File: src/rtl/saturn_bus_pkg.sv
// rtl/saturn_bus_pkg.sv - shared phase encodings, FSM states and entry layout for the Saturn bus sequencer
package saturn_bus_pkg;

  localparam int DEF_PROG_DEPTH = 32;
  localparam int DEF_NIBBLE_W   = 4;
  localparam int DEF_RD_CNT_W   = 5;

  localparam logic [3:0] PH_SEND   = 4'b0001;
  localparam logic [3:0] PH_READ   = 4'b0010;
  localparam logic [3:0] PH_DECODE = 4'b0100;
  localparam logic [3:0] PH_EXEC   = 4'b1000;

  typedef enum logic [1:0] {
    S_IDLE = 2'd0,
    S_SEND = 2'd1,
    S_READ = 2'd2
  } bus_state_t;

  // Queue entries are {cmd_flag, nibble}; the flag sits just above the nibble.
  localparam int CMD_FLAG = DEF_NIBBLE_W;

  function automatic int cmd_flag_bit(input int nibble_w);
    return nibble_w;
  endfunction

endpackage

File: src/rtl/saturn_bus_fifo.sv
// rtl/saturn_bus_fifo.sv - circular command/data queue with registered level, full and empty
module saturn_bus_fifo
  import saturn_bus_pkg::*;
#(
  parameter int DEPTH = DEF_PROG_DEPTH,
  parameter int WIDTH = DEF_NIBBLE_W + 1
) (
  input  logic                     i_clk,
  input  logic                     i_reset_n,
  input  logic                     i_push,
  input  logic [WIDTH-1:0]         i_push_data,
  input  logic                     i_pop,
  output logic [WIDTH-1:0]         o_head,
  output logic [$clog2(DEPTH):0]   o_level,
  output logic                     o_full,
  output logic                     o_empty
);

  localparam int AW = $clog2(DEPTH);
  localparam int LW = AW + 1;

  logic [WIDTH-1:0] mem [DEPTH];
  logic [AW-1:0]    wr_ptr;
  logic [AW-1:0]    rd_ptr;
  logic             do_push;
  logic             do_pop;

  assign o_full  = (o_level == LW'(DEPTH));
  assign o_empty = (o_level == '0);
  assign o_head  = mem[rd_ptr];
  assign do_push = i_push && !o_full;
  assign do_pop  = i_pop && !o_empty;

  // DEPTH is a power of two, so the pointers wrap by plain overflow.
  always_ff @(posedge i_clk or negedge i_reset_n) begin
    if (!i_reset_n) begin
      wr_ptr  <= '0;
      rd_ptr  <= '0;
      o_level <= '0;
    end else begin
      if (do_push) wr_ptr <= wr_ptr + AW'(1);
      if (do_pop)  rd_ptr <= rd_ptr + AW'(1);
      case ({do_push, do_pop})
        2'b10:   o_level <= o_level + LW'(1);
        2'b01:   o_level <= o_level - LW'(1);
        default: o_level <= o_level;
      endcase
    end
  end

  always_ff @(posedge i_clk) begin
    if (do_push) mem[wr_ptr] <= i_push_data;
  end

endmodule

File: src/rtl/saturn_bus_sequencer.sv
// rtl/saturn_bus_sequencer.sv - nibble-bus sequencer: queued sends, counted read bursts; SATURN_BUS_PHASE_CHECK_EN adds phase fault detection
module saturn_bus_sequencer
  import saturn_bus_pkg::*;
#(
  parameter int PROG_DEPTH = DEF_PROG_DEPTH,
  parameter int NIBBLE_W   = DEF_NIBBLE_W,
  parameter int RD_CNT_W   = DEF_RD_CNT_W
) (
  input  logic                          i_clk,
  input  logic                          i_reset_n,
  input  logic [3:0]                    i_phases,
  input  logic                          i_debug_cycle,
  input  logic                          i_cmd_valid,
  input  logic [NIBBLE_W:0]             i_cmd_data,
  output logic                          o_cmd_ready,
  input  logic                          i_rd_req,
  input  logic [RD_CNT_W-1:0]           i_rd_count,
  output logic                          o_rd_valid,
  output logic [NIBBLE_W-1:0]           o_rd_nibble,
  output logic                          o_bus_clk_en,
  output logic                          o_bus_is_data,
  output logic [NIBBLE_W-1:0]           o_bus_nibble_out,
  input  logic [NIBBLE_W-1:0]           i_bus_nibble_in,
  output logic [$clog2(PROG_DEPTH):0]   o_level,
  output logic                          o_busy,
  output logic                          o_error
);

  localparam int ENT_W = NIBBLE_W + 1;
  localparam int FLAG  = cmd_flag_bit(NIBBLE_W);

  bus_state_t          state;
  logic [RD_CNT_W-1:0] rd_remaining;
  logic [ENT_W-1:0]    head;
  logic                fifo_full;
  logic                fifo_empty;
  logic                do_pop;
  logic                advance;
  logic                rd_dec;
  logic                final_dec;
  logic                rd_busy;
  logic                frozen;
  logic                phase_fault;

`ifdef SATURN_BUS_PHASE_CHECK_EN
  assign phase_fault = !i_debug_cycle && !frozen &&
                       ((i_phases == '0) || ((i_phases & (i_phases - 4'd1)) != '0));

  always_ff @(posedge i_clk or negedge i_reset_n) begin
    if (!i_reset_n)       frozen <= 1'b0;
    else if (phase_fault) frozen <= 1'b1;
  end
`else
  assign phase_fault = 1'b0;
  assign frozen      = 1'b0;
`endif

  assign o_cmd_ready = !fifo_full;
  assign advance     = !i_debug_cycle && !frozen && !phase_fault;
  assign do_pop      = advance && (i_phases == PH_SEND) && !fifo_empty;
  assign rd_dec      = advance && (i_phases == PH_READ) && (state == S_READ) && (rd_remaining != '0);
  assign final_dec   = rd_dec && (rd_remaining == RD_CNT_W'(1));
  // A request landing on the last capture is treated as arriving after it.
  assign rd_busy     = (rd_remaining != '0) && !final_dec;

  saturn_bus_fifo #(
    .DEPTH (PROG_DEPTH),
    .WIDTH (ENT_W)
  ) u_fifo (
    .i_clk       (i_clk),
    .i_reset_n   (i_reset_n),
    .i_push      (i_cmd_valid),
    .i_push_data (i_cmd_data),
    .i_pop       (do_pop),
    .o_head      (head),
    .o_level     (o_level),
    .o_full      (fifo_full),
    .o_empty     (fifo_empty)
  );

  always_ff @(posedge i_clk or negedge i_reset_n) begin
    if (!i_reset_n) begin
      state            <= S_IDLE;
      rd_remaining     <= '0;
      o_bus_clk_en     <= 1'b0;
      o_bus_is_data    <= 1'b0;
      o_bus_nibble_out <= '0;
      o_rd_valid       <= 1'b0;
      o_rd_nibble      <= '0;
      o_busy           <= 1'b1;
      o_error          <= 1'b0;
    end else begin
      o_rd_valid <= 1'b0;
      if (phase_fault || frozen) o_bus_clk_en <= 1'b0;
      if (phase_fault)           o_error      <= 1'b1;

      if (advance) begin
        case (i_phases)
          PH_SEND: begin
            if (!fifo_empty) begin
              o_bus_nibble_out <= head[NIBBLE_W-1:0];
              o_bus_is_data    <= !head[FLAG];
              o_bus_clk_en     <= 1'b1;
              o_busy           <= 1'b1;
              state            <= S_SEND;
            end else if (rd_remaining != '0) begin
              o_bus_clk_en <= 1'b1;
              o_busy       <= 1'b1;
              state        <= S_READ;
            end else begin
              state <= S_IDLE;
            end
          end
          PH_READ: begin
            o_bus_clk_en <= 1'b0;
            if (rd_dec) begin
              o_rd_nibble <= i_bus_nibble_in;
              o_rd_valid  <= 1'b1;
            end
          end
          PH_DECODE: begin
            if (fifo_empty && (rd_remaining == '0)) begin
              o_busy <= 1'b0;
              state  <= S_IDLE;
            end
          end
          default: ;
        endcase
      end

      if (i_rd_req && !rd_busy) rd_remaining <= i_rd_count;
      else if (rd_dec)          rd_remaining <= rd_remaining - RD_CNT_W'(1);
      if (i_rd_req && rd_busy)  o_error <= 1'b1;
    end
  end

endmodule
File: config.mk
export PLATFORM = ihp-sg13g2
export DESIGN_NAME = saturn_bus_sequencer
export DESIGN_NICKNAME = d
export VERILOG_FILES = /design/src/rtl/saturn_bus_pkg.sv /design/src/rtl/saturn_bus_fifo.sv /design/src/rtl/saturn_bus_sequencer.sv
export SDC_FILE = /design/constraint.sdc
export NUM_CORES = 1
export LEC_CHECK = 0
export BUFFER_PORTS_ARGS = -buffer_cell sg13g2_buf_4
export CORE_MARGIN = 35
export CORE_UTILIZATION = 50
export CTS_BUF_LIST = sg13g2_buf_4 sg13g2_buf_8
export CTS_CLUSTER_SIZE = 7
export DETAILED_ROUTE_END_ITERATION = 6
export PLACE_DENSITY = 0.73
export SLEW_MARGIN = 20
export SYNTH_ARGS = -nofsm -noshare
export SYNTH_HDL_FRONTEND = slang
export SYNTH_HIERARCHICAL = 1
export SYNTH_SLANG_ARGS = --single-unit
File: constraint.sdc
create_clock -name i_clk -period 3.3 [get_ports i_clk]
set_input_delay 0 -clock i_clk [delete_from_list [all_inputs] [get_ports i_clk]]
set_output_delay 0 -clock i_clk [all_outputs]
set_load 0.005 [all_outputs]
==> out/results.tsv, run 1 <==
metric	value	unit
status	finished with violations	
violations	fanout limit	
core_area	33400	um2
ant_nets	0	
drive_above_1_share	0.146	
cp_data_arrival_time	2.05	ns
cpLargestDelayFamily	multiplexers	
grt_max_degree	17	
yosys_register_bits	196	
cp-end-kind	flip-flop	
cts_tree	built	
wire_per_inst	32.6	um
n_tap_cell	0	
cts_setup_buffers	0	
antenna_found_initial	0	
grt_usage	0.0612	
drc	0	
crit_buf_inv	2	
placedCellCount	843	
cts_buffers	49	
fin_crit_sh	0.564	
ctsLongestPathBuffers	3	
post-dp-hpwl	22.6	mm
start_kind	flip-flop	
crit_required	3.49	ns
setup_tns	0	ns
synth_ff_type	dfrbpq_1	
path_cells	buf_2 > buf_1 > mux4_1 > mux4_1 > mux2_1 > mux2_1	
rows	48	
drv_fanout	1	
ys_types	37	
routed_wl	29.9	mm
gp_congestion	0.522	
hp-class	in -> async	
diodes	0	
setup_viol	0	
start_util	0.509	
worst_pin_slew	0.438	ns
cts_sinks	196	
utilization	0.602	
die_area	64600	um2
cpMaxStageDelayCell	buf_1	
grt_pass1_vias	6228	
syn_area	17000	um2
final.fill_count	1561	
portBuffers	42	
slew_viol_final	0	
crit_path_max_fanout	8	
vias	5686	
grt_pass1_wl	45.6	mm
fp.dieW	254	um
min_period	1.86	ns
max_freq	0.538	GHz
slowest_delay	0.41	ns
final_common_cell	dfrbpq_1	
ir_worst_vdd	6900	uV
ys_warn_count	4	
leakage	978	nW
finalNetCount	939	
netlist_instances	654	
viasPerCell	6.19	
area.growth.synth_to_final	18.3	%
die_y	254	um
whs	0.101	ns
finalNonFillerCells	918	
grt_setup_unrepaired	false	
critPathKind	reg -> reg	
final_cell_mix	196 x dfrbpq_1, 175 x mux2_1, 160 x tiehi	
seq_area_frac_synth	0.566	
power_density	439	nW/um2
maxCapViolations	0	
insertion_delay	0.31	ns
overflow	0	
synth_area_per_cell	26.0	um2
finalHoldViolCount	0	
root_buffer	buf_8	
first_iter_violations	234	
relSlewSlack	0.825	
totalPowerFinal	0.00880	W
clkSlewWorstSetupHoldPaths	0.03	ns
dr.pass1.iters	4	
ios	43	
cts-htree-levels	5	
finalClockSkew	0.00699	ns
==> worst paths after layout <==
kind                                                   start                              end  slack (ns)  cells past startpoint
worst max-delay path            u_fifo/rd_ptr[1]$_DFFE_PN0P_  o_bus_nibble_out[2]$_DFFE_PN0P_        1.44                      6
worst min-delay path                               i_reset_n    u_fifo/o_level[3]$_DFFE_PN0P_        0.10                      2
worst max register to register  u_fifo/rd_ptr[1]$_DFFE_PN0P_  o_bus_nibble_out[2]$_DFFE_PN0P_        1.44                      6
worst min register to register           o_error$_DFFE_PN0P_              o_error$_DFFE_PN0P_        0.29                      1
max in group asynchronous                          i_reset_n       o_rd_nibble[1]$_DFFE_PN0P_        2.68                      4
min in group i_clk                               i_phases[3]             state[0]$_DFFE_PN0P_        0.12                      6
==> logic make-up after synthesis <==
| kind of cell | synth area share |
|---|---|
| AOI/OAI and AO/OA | 0.0182 |
| xor gates and xnor gates | 0.0120 |
| muxes | 0.299 |
| and+or+nand+nor | 0.0679 |
| buffers and inverters | 0.0366 |
| DFF | 0.566 |
| other | 0.000428 |
==> sequential cells by signal, indices dropped and copies added (netlist names) <==
signal            cells
u_fifo/mem          160
u_fifo/o_level        6
rd_remaining          5
u_fifo/rd_ptr         5
u_fifo/wr_ptr         5
o_bus_nibble_out      4
o_rd_nibble           4
state                 2
o_bus_clk_en          1
o_bus_is_data         1
o_busy                1
o_error               1
o_rd_valid            1
==> power breakdown <==
part	internal, W	total, W	switching, W
clock	0.00109	0.00174	0.000644
combinational	0.00135	0.00213	0.000780
sequential	0.00453	0.00494	0.000411
total	0.00697	0.00880	0.00184
==> metrics by stage <==
step / area (um2) / setup slack [ns]
floorplan: 18100 / 1.85
global placement: 18500 / 1.49
detailed placement: 18500 / 1.44
CTS: 20100 / 1.44
global route: 20100 / 1.29
finish: 20100 / 1.44
==> Yosys cell counts, types with 4 or more instances <==
cell | count | area, um2
and3_1 | 4 | 50.8
dfrbpq_1 | 196 | 9600
nand2_2 | 20 | 218
buf_1 | 35 | 254
buf_4 | 6 | 87.1
o21ai_1 | 13 | 118
mux4_1 | 50 | 1910
nand3_1 | 11 | 99.8
a22oi_1 | 4 | 43.4
nor3_1 | 5 | 45.4
mux2_1 | 175 | 3180
or2_1 | 4 | 36.3
and2_1 | 5 | 45.4
a21oi_1 | 7 | 63.5
nor3_2 | 5 | 81.6
inv_1 | 20 | 109
nand2_1 | 14 | 102
nor2_1 | 14 | 102
buf_2 | 10 | 90.7
nor2_2 | 12 | 131
xnor2_1 | 12 | 174
nand4_1 | 5 | 54.4
==> metal layers <==
metal	up-vias	wire (um)	global-route usage
Metal1	2951	-	-
Metal2	2652	15700	0.144
Metal3	83	13800	0.104
Metal4	0	436	0.000458
Metal5	-	0	0
==> what timing repair did <==
| action | CTS | global route |
|---|---|---|
| hold buffers | 22 | 0 |
| gates resized for setup | 0 | 0 |
| endpoints found under the hold margin | 33 | 0 |
==> cell type report <==
cell class	instances	area [um2]	share of cell area
Clock buffer	49	1160	0.0576
Clock inverter	4	21.8	0.00108
Timing Repair Buffer	105	1270	0.0632
Tie cell	160	1160	0.0579
Sequential cell	196	9600	0.478
Inverter	21	120	0.00597
Multi-Input combinational cell	383	6740	0.336
Power figures use the tool's default switching activity.
==> run 2: changes to the inputs <==
- ABC_AREA: unset -> 1
- PLACE_DENSITY: 0.73 -> 0.75
- clock period: 3.3 -> 1.6 ns (I/O delays scaled with it)
==> run 2 against run 1 <==
- the run still ends with fanout limit unresolved
- combinational power is 130% higher
- global-route usage is 0.83 points higher
- non-clock buffer count is 97 higher
- worst setup slack worse by 1.3 ns
- sequential power rose by 110%
- area after synthesis grew 1.9%
- die area is 1.3% higher
- final cell count up 55%
- synthesized cell count rose by 67%
- wire length up 17%
- critical path type unchanged
- critical endpoint is now u_fifo/o_level[4]$_DFFE_PN0P_
==> out/results.tsv, run 2 <==
metric	value	unit
status	finished with violations	
violations	fanout limit	
ir_worst_vdd	18000	uV
ys_warn_count	4	
crit_required	1.78	ns
swShare	0.263	
drv_fanout	1	
die_y	256	um
cts_sinks	196	
r2r-start	u_fifo/o_level[5]$_DFFE_PN0P_	
drive_above_1_share	0.107	
post-dp-hpwl	26.4	mm
fp.dieW	256	um
drc	0	
crit_path_max_fanout	5	
syn_area	17300	um2
ctsLongestPathBuffers	3	
utilization	0.624	
cp_data_arrival_time	1.63	ns
final_common_cell	nand2_1	
first_iter_violations	443	
fin_crit_sh	0.908	
largest_register_ffs	160	
r2r_cells	13	
synth_area_per_cell	15.9	um2
clkSlewWorstSetupHoldPaths	0.03	ns
ys_types	32	
synth_ff_type	dfrbpq_1	
n_tap_cell	0	
relSlewSlack	0.861	
seqPwrFrac	0.546	
cts-htree-levels	5	
finalNetCount	1444	
grt_max_degree	17	
critPathKind	reg -> reg	
netlist_instances	1090	
gp_congestion	0.538	
synth.area.top_cells	dfrbpq_1 56%, nand2_1 11%, o21ai_1 8.8%	
routed_wl	34.9	mm
grt_setup_unrepaired	false	
reg2reg_to	u_fifo/o_level[4]$_DFFE_PN0P_	
grt_pass1_vias	8150	
synth_top_area_frac	0.555	
viasPerCell	5.78	
yosysMostFrequentCell	nand2_1	
antenna_found_initial	0	
final_cell_mix	255 x nand2_1, 196 x dfrbpq_1, 168 x o21ai_1	
synth_common_cells	256 x nand2_1, 196 x dfrbpq_1, 168 x o21ai_1	
start_util	0.513	
cts_buffers	49	
grt_pass1_wl	53.8	mm
ios	43	
hp-class	in -> reg	
ant_nets	0	
seq_area_frac_synth	0.555	
reg_top3	u_fifo/mem x160, u_fifo/o_level x6	
power_frac_comb	0.260	
yosys_register_bits	196	
power_density	887	nW/um2
regToRegSetupSlack	0.15	ns
p_int	0.0137	W
critPathCapture	u_fifo/o_level[4]$_DFFE_PN0P_	
portBuffers	42	
start_kind	flip-flop	
finalClockSkew	0.0147	ns
die_area	65500	um2
regMostFlops	u_fifo/mem	
setup_viol	0	
grt_usage	0.0695	
slew_viol_final	0	
cts_tree	built	
maxCapViolations	0	
clockPowerShare	0.194	
insertion_delay	0.31	ns
min_period	1.45	ns
worst_pin_slew	0.348	ns
max_freq	0.688	GHz
diodes	0	
area.growth.synth_to_final	21.6	%
finalHoldViolCount	0	
wire_per_inst	24.5	um
critPathLaunch	u_fifo/o_level[5]$_DFFE_PN0P_	
vias	8224	
setup_tns	0	ns
final.fill_count	1757	
synth_largest_area_cell	dfrbpq_1	
dr.pass1.iters	5	
core_area	33700	um2
overflow	0	
rows	48	
cp-end-kind	flip-flop	
leakage	912	nW
switchingPower	0.00491	W
root_buffer	buf_8	
==> run 2: cell types whose count changed in the layout (fill, tap and decap cells not counted), moves of 26 or more <==
cell | before | now
nand2_1 | 14 | 255
mux2_1 | 175 | 8
o21ai_1 | 13 | 168
nand3_1 | 11 | 107
buf_1 | 40 | 119
nand2b_1 | 3 | 79
mux4_1 | 50 | 0
a21oi_1 | 7 | 33
==> run 2: cell families (layout without fill, tap and decap cells) <==
| family | Yosys count | count (layout) | synth area share |
|---|---|---|---|
| and+or+nand+nor | 510 | 510 | 0.244 |
| AOI/OAI and AO/OA | 229 | 229 | 0.124 |
| DFF | 196 | 196 | 0.555 |
| buffers and inverters | 129 | 303 | 0.0533 |
| xor gates and xnor gates | 17 | 17 | 0.0143 |
| muxes | 8 | 8 | 0.00840 |
| other | 1 | 160 | 0.000420 |
==> run 2: stage by stage <==
step / hold WS [ns] / instances / setup slack, ns / total power (W) / area, um2
4_1_cts: 0.000850 / 1418 / 0.0616 / 0.0186 / 21000
5_1_grt: 0.00413 / 1423 / 0.00403 / 0.0196 / 21000
2_1_floorplan: 0.0970 / 1249 / 0.116 / 0.0131 / 18400
3_5_place_dp: 0.202 / 1353 / 0.0791 / 0.0150 / 19600
6_report: 0.0226 / 1423 / 0.147 / 0.0186 / 21000
3_3_place_gp: 0.200 / 1353 / 0.120 / 0.0148 / 19600
==> run 2: routing by layer <==
layer,part of all wire,vias up,GRT usage,wire [um]
Metal1,-,4269,-,-
Metal2,0.50,3734,0.164,17300
Metal3,0.46,215,0.117,16100
Metal4,0.044,6,0.00169,1520
Metal5,0.0015,-,0,51
==> run 2: critical path, cell delays in order, from the launching register on <==
cell	delay [ns]
dfrbpq_1	0.21
nor2_1	0.09
nor2b_2	0.16
buf_1	0.13
nor2b_2	0.05
nand2_2	0.05
buf_2	0.11
nand2_2	0.06
a21oi_2	0.09
nand2_2	0.06
nand2_1	0.08
a21oi_2	0.07
xnor2_1	0.10
a21oi_1	0.07
==> run 2: timing repair <==
action,in CTS,in global routing
resized for setup,0,6
hold buffers,12,0
setup buffers,0,5
hold endpoints to repair,15,0
endpoints found under the setup margin,0,14
==> run 2: worst min-delay path by stage <==
stage / start / endpoint / slack [ns] / cells past startpoint
floorplan: i_reset_n / o_bus_clk_en$_DFFE_PN0P_ / 0.1 / 0
global placement: i_reset_n / rd_remaining[2]$_DFFE_PN0P_ / 0.20 / 1
detailed placement: i_bus_nibble_in[1] / o_rd_nibble[1]$_DFFE_PN0P_ / 0.20 / 2
CTS: i_rd_count[3] / rd_remaining[3]$_DFFE_PN0P_ / 0.0009 / 5
global route: i_rd_count[3] / rd_remaining[3]$_DFFE_PN0P_ / 0.004 / 5
finish: i_rd_count[4] / rd_remaining[4]$_DFFE_PN0P_ / 0.02 / 5
==> run 2: layout make-up <==
class,count,area [um2],share of cell area
sequential,196,9600,0.457
multi-input combinational,764,6770,0.322
timing repair buffer,202,2040,0.0972
tie,160,1160,0.0552
clock buffer,49,1160,0.0550
inverter,48,270,0.0129
clock inverter,4,21.8,0.00104
==> run 2: power groups by stage <==
stage / registers [W] / clock network [W] / logic, W
after floorplan: 0.00992 / 0 / 0.00320
after global placement: 0.0102 / 0 / 0.00464
after detailed placement: 0.0102 / 0 / 0.00474
after CTS: 0.0102 / 0.00366 / 0.00480
after global routing: 0.0103 / 0.00386 / 0.00540
final: 0.0102 / 0.00362 / 0.00484
==> run 3: changes to the inputs <==
- PLACE_DENSITY: 0.75 -> 0.72
- clock period: 1.6 -> 1.8 ns (I/O delays scaled with it)
==> run 3 against run 2 <==
- the flow still finishes with violations (fanout limit)
- power decreased by 12%
- first-iteration DRC count is 3.8% higher
- critical path depth is 3 lower
- cell area is 1.7% lower
- worst hold slack improved by 0.0071 ns
- sequential power fell by 11%
- sequential share of layout area increased by 0.80 points
- critical path type unchanged
==> out/results.tsv, run 3 (synthesized netlist as in run 2, its figures left out) <==
metric	value	unit
cp_data_arrival_time	1.84	ns
core_area	33700	um2
hp-class	in -> reg	
overflow	0	
path_cells	inv_1 > nor2_1 > buf_1 > buf_1 > a21oi_1 > nand3_1 > nand3_1 > and2_1 > a22oi_1 > mux2_1	
r2r_cells	10	
cts_buffers	49	
ios	43	
cp-end-kind	flip-flop	
start_kind	flip-flop	
maxCapViolations	0	
rows	48	
grt_setup_unrepaired	false	
crit_cells	10	
globalRoutemetal3Util	0.113	
busiest_layer	Metal2	
drv_fanout	1	
min_period	1.65	ns
crit_path_max_fanout	8	
setup_tns	0	ns
max_freq	0.606	GHz
vias	7950	
finalHoldViolCount	0	
regToRegSetupSlack	0.15	ns
routed_wl	33.3	mm
grt.metal2_usage	0.160	
leakage	934	nW
die_y	256	um
worst_pin_slew	0.343	ns
cts_sinks	196	
grt_usage	0.0673	
start_util	0.513	
setup_viol	0	
multi_input_area	6760	um2
crit_required	1.99	ns
post-dp-hpwl	25.3	mm
final_common_cell	nand2_1	
viasPerCell	5.73	
fin_crit_sh	0.917	
wire_per_inst	24.0	um
diodes	0	
postPlaceCellArea	19300	um2
n_tap_cell	0	
cpMaxStageDelayCell	buf_1	
finalNetCount	1409	
metal4_usage	0.000325	
power_density	790	nW/um2
slew_viol_final	0	
regArea	9600	um2
antenna_found_initial	0	
insertion_delay	0.31	ns
fp.dieW	256	um
final.fill_count	1745	
gp_congestion	0.527	
regMostFlops	u_fifo/mem	
final_cell_mix	256 x nand2_1, 196 x dfrbpq_1, 168 x o21ai_1	
violations	fanout limit	
grt_pass1_wl	52.3	mm
cts-htree-levels	5	
finalClockSkew	0.0110	ns
cts_tree	built	
dr.pass1.iters	4	
grt_pass1_vias	8002	
clkSlewWorstSetupHoldPaths	0.03	ns
critPathKind	reg -> reg	
drive_above_1_share	0.0973	
area.growth.synth_to_final	19.5	%
slowest_delay	0.22	ns
first_iter_violations	460	
ctsLongestPathBuffers	3	
hold_path_depth	5	
ir_worst_vdd	9860	uV
relSlewSlack	0.863	
crit_buf_inv	3	
design_area	20700	um2
reg_top3	u_fifo/mem x160, u_fifo/o_level x6	
cpLargestDelayFamily	buffers and inverters	
whs	0.0296	ns
drc	0	
die_area	65500	um2
status	finished with violations	
grt_max_degree	17	
portBuffers	42	
largest_register_ffs	160	
root_buffer	buf_8	
ant_nets	0	
## run 3: timing repair
action / CTS / global route
gates resized for setup: 0 / 1
setup buffers: 0 / 0
endpoints found under the hold margin: 24 / 0
setup endpoints to repair: 0 / 1
hold buffers: 14 / 0
## run 3: path summary, 6_finish.rpt
kind	startpoint	to
max	u_fifo/rd_ptr[1]$_DFFE_PN0P_	o_bus_nibble_out[0]$_DFFE_PN0P_
min	i_phases[3]	o_busy$_DFFE_PN1P_
max reg2reg	u_fifo/rd_ptr[1]$_DFFE_PN0P_	o_bus_nibble_out[0]$_DFFE_PN0P_
min reg2reg	o_busy$_DFFE_PN1P_	o_busy$_DFFE_PN1P_
max in group asynchronous	i_reset_n	o_bus_nibble_out[1]$_DFFE_PN0P_
min in group asynchronous	i_reset_n	u_fifo/o_level[1]$_DFFE_PN0P_
## run 3: area by class of cell
| cell class | count | share of cell area |
|---|---|---|
| flip-flops and latches | 196 | 0.465 |
| multi-input cells | 764 | 0.327 |
| repair buffers | 167 | 0.0818 |
| tie cells | 160 | 0.0562 |
| clock buffers | 49 | 0.0559 |
| inverters | 48 | 0.0131 |
| clock inverters | 4 | 0.00105 |
## run 3: worst reg2reg max path, stage by stage (launching register included)
cell,delay (ns)
dfrbpq_1,0.20
inv_1,0.18
nor2_1,0.15
buf_1,0.22
buf_1,0.19
a21oi_1,0.09
nand3_1,0.07
nand3_1,0.11
and2_1,0.11
a22oi_1,0.09
mux2_1,0.11
## run 3: power by group
part | total (W) | internal, W | switching (W)
logic | 0.00406 | 0.00172 | 0.00234
registers | 0.00905 | 0.00834 | 0.000708
clock network | 0.00322 | 0.00200 | 0.00122
## run 3: layer usage
metal   routed length, um  part of all wire
Metal2              16900              0.51
Metal3              15300              0.46
Metal4               1150             0.035
Metal5                 27           0.00081
## run 3: through the flow
stage	std cells	worst slack, ns	power, W	utilization
floorplan	1249	0.316	0.0117	-
global placement	1321	0.138	0.0130	0.571
detailed placement	1321	0.0668	0.0131	0.571
CTS	1388	0.114	0.0164	0.613
global route	1388	0.0117	0.0172	0.613
finish	1388	0.150	0.0163	0.613
